$ cat src/rtl/rx_fsm_pkg.sv
// Shared encodings for the RX flow controller: load codes, TLP kinds and FSM states.
package rx_fsm_pkg;

  localparam logic [2:0] CTL_IDLE  = 3'b000;
  localparam logic [2:0] CTL_H1    = 3'b001;
  localparam logic [2:0] CTL_H2    = 3'b010;
  localparam logic [2:0] CTL_DATA3 = 3'b011;
  localparam logic [2:0] CTL_DATA4 = 3'b100;

  localparam logic [1:0] OP_MRD   = 2'b00;
  localparam logic [1:0] OP_MWR3  = 2'b01;
  localparam logic [1:0] OP_MWR4  = 2'b10;
  localparam logic [1:0] OP_OTHER = 2'b11;

  typedef enum logic [2:0] {
    S_H1    = 3'd0,
    S_H2    = 3'd1,
    S_D3    = 3'd2,
    S_D4    = 3'd3,
    S_PUSH  = 3'd4,
    S_DRAIN = 3'd5
  } rx_state_e;

  // Where the second header beat leads, given the latched TLP kind and rx_last.
  function automatic rx_state_e h2_next(input logic [1:0] kind, input logic last);
    rx_state_e nxt;
    case (kind)
      OP_MRD:   nxt = last ? S_PUSH : S_DRAIN;
      OP_MWR3:  nxt = last ? S_H1   : S_D3;
      OP_MWR4:  nxt = last ? S_H1   : S_D4;
      OP_OTHER: nxt = last ? S_H1   : S_DRAIN;
      default:  nxt = S_H1;
    endcase
    return nxt;
  endfunction

endpackage

$ cat src/rtl/rx_fsm.sv
// Receive-side TLP flow controller: paces AXI RX, emits per-beat load codes and
// requests a TX header push for memory reads.
module rx_fsm
  import rx_fsm_pkg::*;
#(
  parameter int keep_width = 8
) (
  input  logic                  rx_clk,
  input  logic                  rx_reset,
  input  logic                  rx_valid,
  input  logic [keep_width-1:0] rx_keep,
  input  logic                  rx_last,
  output logic                  rx_ready,
  input  logic                  tx_header_fifo_ready,
  output logic                  tx_header_fifo_valid,
  input  logic                  ocp_ready,
  input  logic [1:0]            optype,
  output logic [2:0]            ocp_reg_ctl
);

  rx_state_e  state_r;
  rx_state_e  next_state_s;
  logic [1:0] kind_r;
  logic [1:0] next_kind_s;
  logic       rx_ready_s;
  logic       fifo_valid_s;
  logic [2:0] ctl_s;
  logic       acc_s;

  // Byte enables are reserved; fold them so they are visibly consumed.
  logic       keep_unused_s;
  assign keep_unused_s = ^rx_keep;

  // State and latched TLP kind register with synchronous reset.
  always_ff @(posedge rx_clk) begin
    if (rx_reset) begin
      state_r <= S_H1;
      kind_r  <= OP_MRD;
    end else begin
      state_r <= next_state_s;
      kind_r  <= next_kind_s;
    end
  end

  // Next-state and kind capture; rx_valid low (no acc) holds everything.
  always_comb begin
    next_state_s = state_r;
    next_kind_s  = kind_r;
    case (state_r)
      S_H1: begin
        if (acc_s) begin
          next_kind_s  = optype;
          next_state_s = rx_last ? S_H1 : S_H2;
        end else begin
          next_state_s = S_H1;
        end
      end
      S_H2: begin
        if (acc_s) begin
          next_state_s = h2_next(kind_r, rx_last);
        end else begin
          next_state_s = S_H2;
        end
      end
      S_D3, S_D4, S_DRAIN: begin
        if (acc_s && rx_last) begin
          next_state_s = S_H1;
        end else begin
          next_state_s = state_r;
        end
      end
      S_PUSH: begin
        if (tx_header_fifo_ready) begin
          next_state_s = S_H1;
        end else begin
          next_state_s = S_PUSH;
        end
      end
      default: begin
        next_state_s = S_H1;
      end
    endcase
  end

  // Outputs: reset forces everything quiet; ctl is only non-IDLE on an accepted beat.
  always_comb begin
    rx_ready_s   = 1'b0;
    fifo_valid_s = 1'b0;
    ctl_s        = CTL_IDLE;
    if (rx_reset) begin
      rx_ready_s   = 1'b0;
      fifo_valid_s = 1'b0;
    end else begin
      case (state_r)
        S_H1, S_H2, S_DRAIN: rx_ready_s = 1'b1;
        S_D3, S_D4:          rx_ready_s = ocp_ready;
        S_PUSH:              fifo_valid_s = 1'b1;
        default:             rx_ready_s = 1'b0;
      endcase
    end
    acc_s = rx_valid & rx_ready_s;
    if (acc_s) begin
      case (state_r)
        S_H1:    ctl_s = CTL_H1;
        S_H2:    ctl_s = CTL_H2;
        S_D3:    ctl_s = CTL_DATA3;
        S_D4:    ctl_s = CTL_DATA4;
        default: ctl_s = CTL_IDLE;
      endcase
    end else begin
      ctl_s = CTL_IDLE;
    end
  end

  assign rx_ready             = rx_ready_s;
  assign tx_header_fifo_valid = fifo_valid_s;
  assign ocp_reg_ctl          = ctl_s;

endmodule

$ cat config.mk
export PLATFORM = asap7
export DESIGN_NAME = rx_fsm
export DESIGN_NICKNAME = d
export VERILOG_FILES = /design/src/rtl/rx_fsm_pkg.sv /design/src/rtl/rx_fsm.sv
export SDC_FILE = /design/constraint.sdc
export NUM_CORES = 1
export LEC_CHECK = 0
export BUFFER_PORTS_ARGS = -buffer_cell BUFx4_ASAP7_75t_R
export CAP_MARGIN = 15
export CORE_AREA = 1.5 1.5 5.6 5.8
export CORNER = BC
export CTS_BUF_LIST = BUFx16f_ASAP7_75t_R
export CTS_CLUSTER_SIZE = 24
export DETAILED_ROUTE_END_ITERATION = 8
export DIE_AREA = 0 0 7.1 7.3
export PLACE_DENSITY = 0.66
export SLEW_MARGIN = 40
export SYNTH_ARGS = -nofsm -noshare
export SYNTH_HDL_FRONTEND = slang
export SYNTH_SLANG_ARGS = --single-unit
$ cat constraint.sdc
# times in ps, capacitances in fF
create_clock -name rx_clk -period 178 [get_ports rx_clk]
set_input_delay 35.6 -clock rx_clk [delete_from_list [all_inputs] [get_ports rx_clk]]
set_output_delay 35.6 -clock rx_clk [all_outputs]
set_load 1 [all_outputs]
# [Word level (Yosys, flattened, before mapping)]
# Cells that the tools add are included.
[op_classes] n_reduce_logical=7 mux=17 n_eq_ne=9 bitwise_logic=1
[ops] op="$pmux 3 s4" count=3
[ops] op="$mux 3" count=5
[ops] op="$eq 3x2->1 const B" count=2
[ops] op="$eq 3x3->1 const B" count=2
[ops] op="$mux 1" count=6
[ops] op="$reduce_or 3->1" count=2
[ops] op="$eq 2x2->1 const B" count=2
[ops] op="$mux 2" count=2
[ops] op="$eq 3x1->1 const B" count=1
[ops] op="$logic_not 3->1" count=1
[ops] op="$eq 2x1->1 const B" count=1
[ops] op="$logic_not 2->1" count=1
[ops] op="$ne 2x2->1 const B" count=1
[ops] op="$pmux 1 s2" count=1
[ops] op="$reduce_and 2->1" count=1
[ops] op="$reduce_or 2->1" count=1
[ops] op="$and 1x1->1" count=1
[ops] op="$logic_and 1x1->1" count=1
[totals] register_bits=5 output_inout_bits=5 in_bits=16 wordCells=36

# [Depth between registers and ports, before layout]
# Gate-level depths: netlist of run 1.
[logic_depth] ltp_word=8 ltp_mapped=5 mapped_depth_nobuf=4

# [Worst setup path before layout of run 1]
# OpenSTA, ideal clock, no wires.
[synth_path] kind="register to output" start="register state_r[0]" end="output ocp_reg_ctl[1]" setup_slack_ps=12.8 t_arrival_ps=129.6 required_ps=142.4 stages_incl_launch_ff=5 n_path_buf=0 cell_sequence="DFFHQNx1 > INVx1 > OA21x2 > OA211x2 > AND3x1"
[synth_via] elab_chain_len=6 word_cells_on_any_way=12 classes_between="eq/ne: 4; mux: 4; bitwise: 1; reduce/logical: 3"
[synth_rtl] element="from (decl)" line="rx_fsm.sv:21" source="rx_state_e state_r;"
[synth_rtl] element="from (signal assigned)" line="rx_fsm.sv:40" source="state_r <= next_state_s;"
[synth_rtl] element="$eq 3x1->1 (tied with other cells)" line="rx_fsm.sv:94, rx_fsm.sv:103"
[synth_rtl] element="$reduce_or 3->1 / $reduce_or 2->1 (equally long branches)" line="rx_fsm.sv:94" source="case (state_r)"
[synth_rtl] element="$pmux 1 s2" line="rx_fsm.sv:94"
[synth_rtl] element="$mux 1" line="rx_fsm.sv:90" source="if (rx_reset) begin"
[synth_rtl] element="$and 1x1->1" line="rx_fsm.sv:101" source="acc_s = rx_valid & rx_ready_s;"
[synth_rtl] element="$mux 3 *" line="rx_fsm.sv:102" source="if (acc_s) begin"
[synth_rtl] element="to (decl)" line="rx_fsm.sv:18" source="output logic [2:0] ocp_reg_ctl"
# Mark *: on every way between the ends. The rest lies on a longest branch, timed or not.

# [Final worst setup path of run 1]
[layout_path] start="register state_r[0]" end="output ocp_reg_ctl[2]"
# Same word-level chain as after synthesis.

==> results of run 1 <==
flip-flops by register name, indices dropped and copies added (netlist names):
register,count
state_r,3
kind_r,2
worst paths after layout:
check | end | startpoint | depth (start not counted)
max | ocp_reg_ctl[2] | state_r[0] | 5
min | state_r[2] | rx_reset | 2
max reg2reg | kind_r[1] | state_r[2] | 6
min reg2reg | kind_r[0] | kind_r[0] | 2
area by class of cell:
| class | instances | area share, % |
|---|---|---|
| Clock buffer | 3 | 9.42 |
| Timing Repair Buffer | 24 | 23.3 |
| Tap cell | 30 | 8.56 |
| Inverter | 8 | 3.71 |
| Sequential cell | 5 | 14.4 |
| Multi-Input combinational cell | 35 | 40.2 |
| Clock inverter | 1 | 0.428 |
metrics by stage:
stage               TNS, ps  power, µW  instance area, µm²  util [%]
floorplan                 0       78.8                6.25         -
global placement          0       91.0                8.37      51.0
detailed placement        0       91.0                8.37      51.0
CTS                   -18.7        282                10.1      61.5
global route          -24.5        288                10.2      62.3
finish                -9.76        282                10.2      62.3
cells in the final DEF, fill, tap and decap left out, drive strengths merged, types with 2 or more instances in the layout:
cell type and count:
NAND2 3, OA21 4, AOI21 2, DFFHQN 5, BUF 27, NOR3 2, INV 9, OR3 3
OA211 4, XOR2 2, OR4 3, AND3 4, AND2 2
cell families (layout without fill, tap and decap cells):
group / count (synthesis) / after routing / synth area share (%)
flip-flops: 5 / 5 / 23.3
AO/OA/AOI/OAI: 14 / 14 / 28.0
buffers and inverters: 11 / 36 / 11.0
AND/OR/NAND/NOR: 19 / 19 / 32.6
XOR/XNOR: 2 / 2 / 5.13
metal layers:
layer,global-route usage [%],wire (µm),up-vias
M7,0,0,-
M6,0,0,0
M5,2.04,8,0
M4,2.19,11,7
M3,7.50,67,26
M2,5.95,49,292
M1,-,-,235
report_power, final:
part / internal, µW / switching, µW / leakage, µW
clock network: 154 / 31.9 / 0.000995
logic: 27.4 / 18.9 / 0.00587
registers: 46.6 / 2.84 / 0.000863
repair_timing:
item                                    in CTS  in global routing
endpoints found under the setup margin       4                  5
setup buffers                                7                  1
pin swaps                                    6                  6
gates resized for setup                      7                  2
==> flow_metrics.py, run 1 <==
metrics = {
    "clock_tree": {
        "cts_tree": "built",
        "cts_root_buffer": "BUFx16f",
        "clk_path_buf_depth": 2,
        "ctsHoldBuffers": 0,
        "htree_levels": 1,
        "insertion_delay_ps": 26,
        "cts_buffers": 3,
        "cts_sinks": 5,
        "clk_pin_slew_worst_paths_ps": 5,
    },
    "timing": {
        "fin_crit_ps": 182,
        "setup_viol": 4,
        "period_share_pct": 102,
        "finalMaxSlewViolations": 0,
        "tightest_slew_ps": 35.4,
        "relSlewSlack_pct": 88.9,
        "hold_viol_final": 0,
        "rsz0062_at_grt": "true",
        "setup_ws_ps": -3.65,
        "fmax_ghz": 5.51,
        "holdWs_ps": 23.8,
        "skew_ps": 0.668,
    },
    "finish": {
        "final_nets": 93,
        "post_route_cells_drive_above_1_share_pct": 64.5,
        "antennaDiodeCount": 0,
        "register_area_um2": 1.47,
        "multi_input_area_um2": 4.11,
        "area_growth_pct": 63.4,
        "n_fill_cell": 91,
        "final_cell_count_no_fill": 106,
    },
    "worst_setup_path": {
        "cp_slowest_cell": "DFFHQNx1",
        "worstPathCellList": "INVx2 -> OA21x2 -> OA211x2 -> AND3x1 -> BUFx4f",
        "arrival_ps": 146,
        "critical_path_class": "flop to output port",
        "rrSetupSlack_ps": 11,
        "path_delay_family": "flip-flops",
        "end_kind": "output port",
        "required_ps": 142,
        "cp_max_fo": 3,
        "crit_path_max_incr_delay_ps": 39,
        "startpoint_type": "flop",
        "crit_buf_inv": 2,
    },
    "drt": {
        "drt_iter0_markers": 7,
        "viasPerCell": 5.28,
        "drt_pass1_iterations": 3,
        "drc_errors": 0,
        "drt-total-wl_um": 136,
        "wl_per_cell_um": 1.28,
        "final_antenna_net_count": 0,
        "num_vias": 560,
    },
    "power": {
        "powerDensity_nw_per_um2": 27600,
        "power_leakage_uw": 0.00772,
        "ir_worst_vdd_v": 0.0121,
    },
    "synth": {
        "yosys_warnings": 1,
        "syn_avg_cell_area_um2": 0.123,
        "synth_area_leaders": "DFFHQNx1 23%, OA211x2 7.5%, OA21x2 6.5%, AND3x1 5.6%, INVx1 5.6%",
        "async_flop_share_pct": 0,
        "ys.flop_type": "DFFHQNx1",
        "synth.top_cells.by_count": "8 x INVx1, 5 x DFFHQNx1, 4 x AND3x1, 4 x OA211x2, 4 x OA21x2",
        "synth_top_area_cell": "DFFHQNx1",
        "synth_fp_nets": 67,
        "synth_most_common_cell": "INVx1",
        "syn_inst": 51,
        "ys_types": 25,
        "syn_area_um2": 6.26,
        "synth-seq-cells": 5,
        "synth_seq_area_share_pct": 23.3,
        "post-synth-top-area-fraction_pct": 23.3,
    },
    "floorplanning": {
        "rows": 15,
        "die_w_um": 7.10,
        "start_util_pct": 38.1,
        "die-area_um2": 51.8,
        "core_region_area_um2": 16.4,
        "ios": 21,
        "die_y_um": 7.30,
    },
    "global_routing": {
        "grt-ovfl-total": 0,
        "grt_max_degree": 8,
        "first_global_vias": 577,
        "grt_pass1_wl_um": 231,
        "track_usage_pct": 3.61,
    },
    "status": {
        "violations": "negative setup slack",
        "outcome": "complete, but fails checks",
    },
    "placed_design": {
        "place_inst": 94,
        "place_hpwl_um": 103,
        "place_congestion": 0.482,
        "post-place-ws_ps": 10.2,
        "io_buffers": 12,
    },
    "flow_run": {
        "cap_violations": 0,
    },
    "hold_path": {
        "hp-class": "input port to flop",
    },
}
(Power assumes the default switching activity.)
==> run 2: changes to the inputs <==
CORE_AREA = unset   (was 1.5 1.5 5.6 5.8)
CORE_ASPECT_RATIO = 1.1   (was unset)
CORE_MARGIN = 1.5   (was unset)
CORE_UTILIZATION = 25   (was unset)
DIE_AREA = unset   (was 0 0 7.1 7.3)
PLACE_DENSITY = unset   (was 0.66)
==> run 2 against run 1 <==
  * The flow still finishes with violations (negative setup slack)
  * Combinational power up 2%
  * Clock-buffer cell count unchanged
  * Setup slack got worse by 1.1 ps
  * Cell area up 1.4%
  * Die area up 24%
  * Final cell count increased by 4.7%
  * Wire length decreased by 0.74%
  * Critical endpoint is now tx_header_fifo_valid
  * Largest power group unchanged
  * Highest routed layer unchanged
==> flow_metrics.py, run 2 (synthesized netlist as in run 1, its figures left out) <==
metrics = {
    "placed_design": {
        "place_congestion": 0.472,
        "post-place-ws_ps": 10.6,
        "place_hpwl_um": 104,
        "io_buffers": 12,
        "placed_area_um2": 8.60,
    },
    "floorplanning": {
        "die_w_um": 7.77,
        "die-area_um2": 64.1,
        "ios": 21,
        "start_util_pct": 27.1,
        "rows": 18,
        "die_y_um": 8.25,
        "core_region_area_um2": 23.1,
    },
    "timing": {
        "fin_crit_ps": 183,
        "hold_viol_final": 0,
        "rsz0062_at_grt": "true",
        "relSlewSlack_pct": 89.0,
        "period_share_pct": 103,
        "setup_viol": 4,
        "fmax_ghz": 5.47,
        "skew_ps": 0.789,
        "tightest_slew_ps": 35.4,
        "finalMaxSlewViolations": 0,
        "setup_ws_ps": -4.71,
    },
    "global_routing": {
        "grt_max_degree": 11,
        "grt_busiest_layer": "M2",
        "grt_pass1_wl_um": 220,
        "track_usage_pct": 2.75,
        "first_global_vias": 555,
        "grt-ovfl-total": 0,
        "use_m4_pct": 2.17,
        "grt_util_m2_pct": 5.74,
        "use_m3_pct": 4.77,
    },
    "finish": {
        "area_growth_pct": 65.7,
        "largest_register_ffs": 3,
        "fin_area_um2": 10.4,
        "final_common_cell": "BUFx3",
        "final_nets": 92,
        "post_route_cells_drive_above_1_share_pct": 64.0,
        "n_fill_cell": 128,
        "antennaDiodeCount": 0,
        "largestRegisters": "state_r: 3 flops, kind_r: 2 flops",
        "final_cell_mix": "10 x BUFx3, 7 x INVx1, 7 x BUFx4",
        "regMostFlops": "state_r",
    },
    "clock_tree": {
        "cts_tree": "built",
        "clk_path_buf_depth": 2,
        "cts_root_buffer": "BUFx16f",
        "ctsHoldBuffers": 0,
        "cts_buffers": 3,
        "htree_levels": 1,
        "insertion_delay_ps": 27,
        "clk_pin_slew_worst_paths_ps": 5,
        "cts_sinks": 5,
    },
    "drt": {
        "drc_errors": 0,
        "final_antenna_net_count": 0,
        "viasPerCell": 5.03,
        "drt_iter0_markers": 17,
        "wl_per_cell_um": 1.22,
        "num_vias": 558,
        "drt-total-wl_um": 135,
        "drt_pass1_iterations": 2,
    },
    "worst_setup_path": {
        "crit_buf_inv": 3,
        "required_ps": 142,
        "critical_path_class": "flop to output port",
        "rrSetupSlack_ps": 0.4,
        "end_kind": "output port",
        "arrival_ps": 147,
        "worstPathCellList": "BUFx3 -> NAND2x2 -> OR3x4 -> INVx2 -> BUFx6f",
        "crit_path_max_incr_delay_ps": 46,
        "reg2reg_to": "kind_r[1]",
        "timing.critical_path.from": "state_r[1]",
        "path_delay_family": "flip-flops",
        "startpoint_type": "flop",
        "rr_startpoint": "state_r[1]",
        "cp_slowest_cell": "DFFHQNx2",
        "r2r_cells": 7,
        "cp_max_fo": 5,
    },
    "power": {
        "power_leakage_uw": 0.00765,
        "ir_worst_vdd_v": 0.0100,
        "powerDensity_nw_per_um2": 27300,
    },
    "hold_path": {
        "hp-class": "input port to flop",
        "hold_depth": 2,
        "min-delay-start": "rx_reset",
        "min_delay_worst_endpoint": "state_r[2]",
    },
    "status": {
        "violations": "negative setup slack",
        "outcome": "complete, but fails checks",
    },
    "flow_run": {
        "cap_violations": 0,
    },
}
[run 2: cell types whose count changed in the layout (fill, tap and decap cells not counted), sizes merged]
cell	before	now
BUF	27	26
[run 2: worst max-delay path by stage]
stage                           end  slack [ps]  cells after the start
2_1_floorplan        ocp_reg_ctl[1]          13                      4
3_3_place_gp         ocp_reg_ctl[2]          10                      4
6_report       tx_header_fifo_valid          -5                      5
4_1_cts              ocp_reg_ctl[2]          -9                      4
5_1_grt              ocp_reg_ctl[0]          -7                      4
3_5_place_dp         ocp_reg_ctl[2]          11                      4
[run 2: report_power, final]
part	internal (µW)	switching, µW
Clock	154	32.3
Sequential	46.6	2.84
Combinational	28.1	19.0
[run 2: repair_timing]
item | 4_1_cts | 5_1_grt
setup buffers | 3 | 4
resized for setup | 9 | 0
pin swaps | 6 | 8
hold endpoints to repair | 0 | 0
setup endpoints to repair | 4 | 4
[run 2: routing by layer]
metal	part of all wire, %	routed length [µm]
M2	41	56
M6	0	0
M7	0	0
M5	2.2	3
M4	12	16
M3	44	59
[run 2: layout make-up]
cell class | instances | area [µm²] | area share, %
multi-input combinational | 35 | 4.11 | 39.7
timing repair buffer | 23 | 2.35 | 22.6
sequential | 5 | 1.47 | 14.2
tap | 36 | 1.05 | 10.1
clock buffer | 3 | 0.962 | 9.28
inverter | 8 | 0.379 | 3.66
clock inverter | 1 | 0.0437 | 0.422
[run 2: stage by stage]
| step | power [µW] | TNS [ps] | cells | util [%] | hold slack, ps |
|---|---|---|---|---|---|
| 6_report | 283 | -17.2 | 111 | 44.9 | 23.6 |
| 5_1_grt | 288 | -33.8 | 111 | 44.9 | 24.4 |
| 4_1_cts | 282 | -28.1 | 107 | 43.4 | 23.5 |
| 3_5_place_dp | 91.4 | 0 | 100 | 37.2 | 50.9 |
| 3_3_place_gp | 91.4 | 0 | 100 | 37.2 | 50.9 |
| 2_1_floorplan | 78.8 | 0 | 51 | - | 43.5 |
==> run 3: changes to the inputs <==
==> constraint.sdc (replaced) <==
# times in ps, capacitances in fF
create_clock -name rx_clk -period 178 [get_ports rx_clk]
set_input_delay 8.9 -clock rx_clk [delete_from_list [all_inputs] [get_ports rx_clk]]
set_output_delay 8.9 -clock rx_clk [all_outputs]
set_load 1 [all_outputs]
==> run 3 against run 2 <==
  * The run now ends clean
  * Clock skew fell by 0.099 ps
  * Combinational power fell by 11%
  * Total power fell by 2.1%
  * Via count fell by 4.5%
  * First-iteration DRC count rose by 5.9%
  * Worst hold slack got worse by 14 ps
  * Clock-buffer cell count did not move
  * Fmax rose by 7.4%
  * Final cell count fell by 4.5%
  * Non-clock buffer count fell by 5
  * Critical path depth did not move
  * Cell area fell by 5.6%
==> flow_metrics.py, run 3 (synthesized netlist as in run 1, its figures left out) <==
metrics = {
    "worst_setup_path": {
        "required_ps": 169,
        "arrival_ps": 161,
        "crit_path_max_incr_delay_ps": 42,
        "startpoint_type": "flop",
        "critical_path_class": "flop to output port",
        "worstPathCellList": "BUFx6f -> OA21x2 -> OA211x2 -> AND3x1 -> BUFx4",
        "path_delay_family": "compound AO/OA/AOI/OAI gates",
        "cp_slowest_cell": "DFFHQNx2",
        "end_kind": "output port",
        "rrSetupSlack_ps": 27,
        "crit_buf_inv": 2,
        "cp_max_fo": 8,
    },
    "global_routing": {
        "grt-ovfl-total": 0,
        "first_global_vias": 510,
        "grt_max_degree": 9,
        "track_usage_pct": 2.68,
        "grt_pass1_wl_um": 216,
    },
    "drt": {
        "final_antenna_net_count": 0,
        "drc_errors": 0,
        "num_vias": 533,
        "drt_iter0_markers": 18,
        "wl_per_cell_um": 1.23,
        "drt-total-wl_um": 130,
        "viasPerCell": 5.03,
        "drt_pass1_iterations": 2,
    },
    "timing": {
        "finalMaxSlewViolations": 0,
        "holdWs_ps": 9.45,
        "rsz0062_at_grt": "false",
        "setup_viol": 0,
        "hold_viol_final": 0,
        "fin_crit_ps": 170,
        "fmax_ghz": 5.88,
        "setup-tns-final_ps": 0,
        "relSlewSlack_pct": 86.1,
        "tightest_slew_ps": 44.5,
        "period_share_pct": 95.6,
        "setup_ws_ps": 7.91,
        "skew_ps": 0.690,
    },
    "clock_tree": {
        "cts_root_buffer": "BUFx16f",
        "cts_sinks": 5,
        "htree_levels": 1,
        "insertion_delay_ps": 26,
        "cts_buffers": 3,
        "cts_tree": "built",
        "clk_pin_slew_worst_paths_ps": 5,
        "clk_path_buf_depth": 2,
    },
    "finish": {
        "finalCoreUtilization_pct": 42.4,
        "final_common_cell": "BUFx4",
        "largestRegisters": "state_r: 3 flops, kind_r: 2 flops",
        "largest_register_ffs": 3,
        "antennaDiodeCount": 0,
        "final_nets": 87,
        "post_route_cells_drive_above_1_share_pct": 58.6,
        "final_cell_mix": "12 x BUFx4, 9 x INVx1",
        "area_growth_pct": 56.4,
        "regMostFlops": "state_r",
    },
    "power": {
        "power_leakage_uw": 0.00680,
        "powerDensity_nw_per_um2": 28300,
        "ir_worst_vdd_v": 0.00771,
        "total_power_uw": 277,
    },
    "floorplanning": {
        "die_y_um": 8.25,
        "die_w_um": 7.77,
        "die-area_um2": 64.1,
        "start_util_pct": 27.1,
        "rows": 18,
        "ios": 21,
        "core_region_area_um2": 23.1,
    },
    "placed_design": {
        "post-place-ws_ps": 24.8,
        "place_hpwl_um": 106,
        "place_congestion": 0.474,
        "io_buffers": 12,
    },
    "flow_run": {
        "cap_violations": 0,
    },
    "status": {
        "outcome": "completed",
    },
    "hold_path": {
        "hp-class": "input port to flop",
    },
}
[run 3: through the flow]
step | instances | area (µm²)
after detailed placement | 100 | 8.60
final | 106 | 9.78
after floorplan | 51 | 6.25
after global routing | 106 | 9.78
after CTS | 106 | 9.78
after global placement | 100 | 8.60
[run 3: path summary, 6_finish.rpt]
check / end / depth (start not counted) / from
worst min-delay path: kind_r[0] / 2 / optype[0]
worst max register to register: kind_r[0] / 4 / state_r[1]
worst min register to register: kind_r[0] / 2 / kind_r[0]
worst max-delay path: ocp_reg_ctl[0] / 5 / state_r[2]
[run 3: final cells by class]
cell class / instances / area, µm²
repair buffers: 18 / 1.79
multi-input cells: 35 / 4.11
inverters: 8 / 0.350
flip-flops and latches: 5 / 1.47
well taps: 36 / 1.05
clock inverters: 1 / 0.0437
clock buffers: 3 / 0.962
fillers: 116 / 13.3
[run 3: worst register-to-register path, stage delays in order (launching register included)]
cell and delay (ps):
DFFHQNx1 52, NAND2x2 15, OR4x2 42, NAND2x1 11, OA211x2 20
[run 3: repair_timing]
action,4_1_cts,5_1_grt
setup buffers,1,0
hold endpoints to repair,2,0
hold buffers,1,0
endpoints found under the setup margin,3,0
gates resized for setup,1,0
[run 3: per-layer routing]
metal | global-route usage, % | wire (µm) | share of wire, %
M5 | 1.82 | 5 | 3.8
M3 | 4.14 | 52 | 40
M2 | 6.31 | 63 | 48
M7 | 0 | 0 | 0
M4 | 1.05 | 8 | 6.2
M6 | 0 | 0 | 0
[run 3: power by group]
group          switching (µW)  internal (µW)  total, µW
clock                    31.0            154        185
combinational            17.4           24.6       42.0
sequential               3.38           46.6       50.0
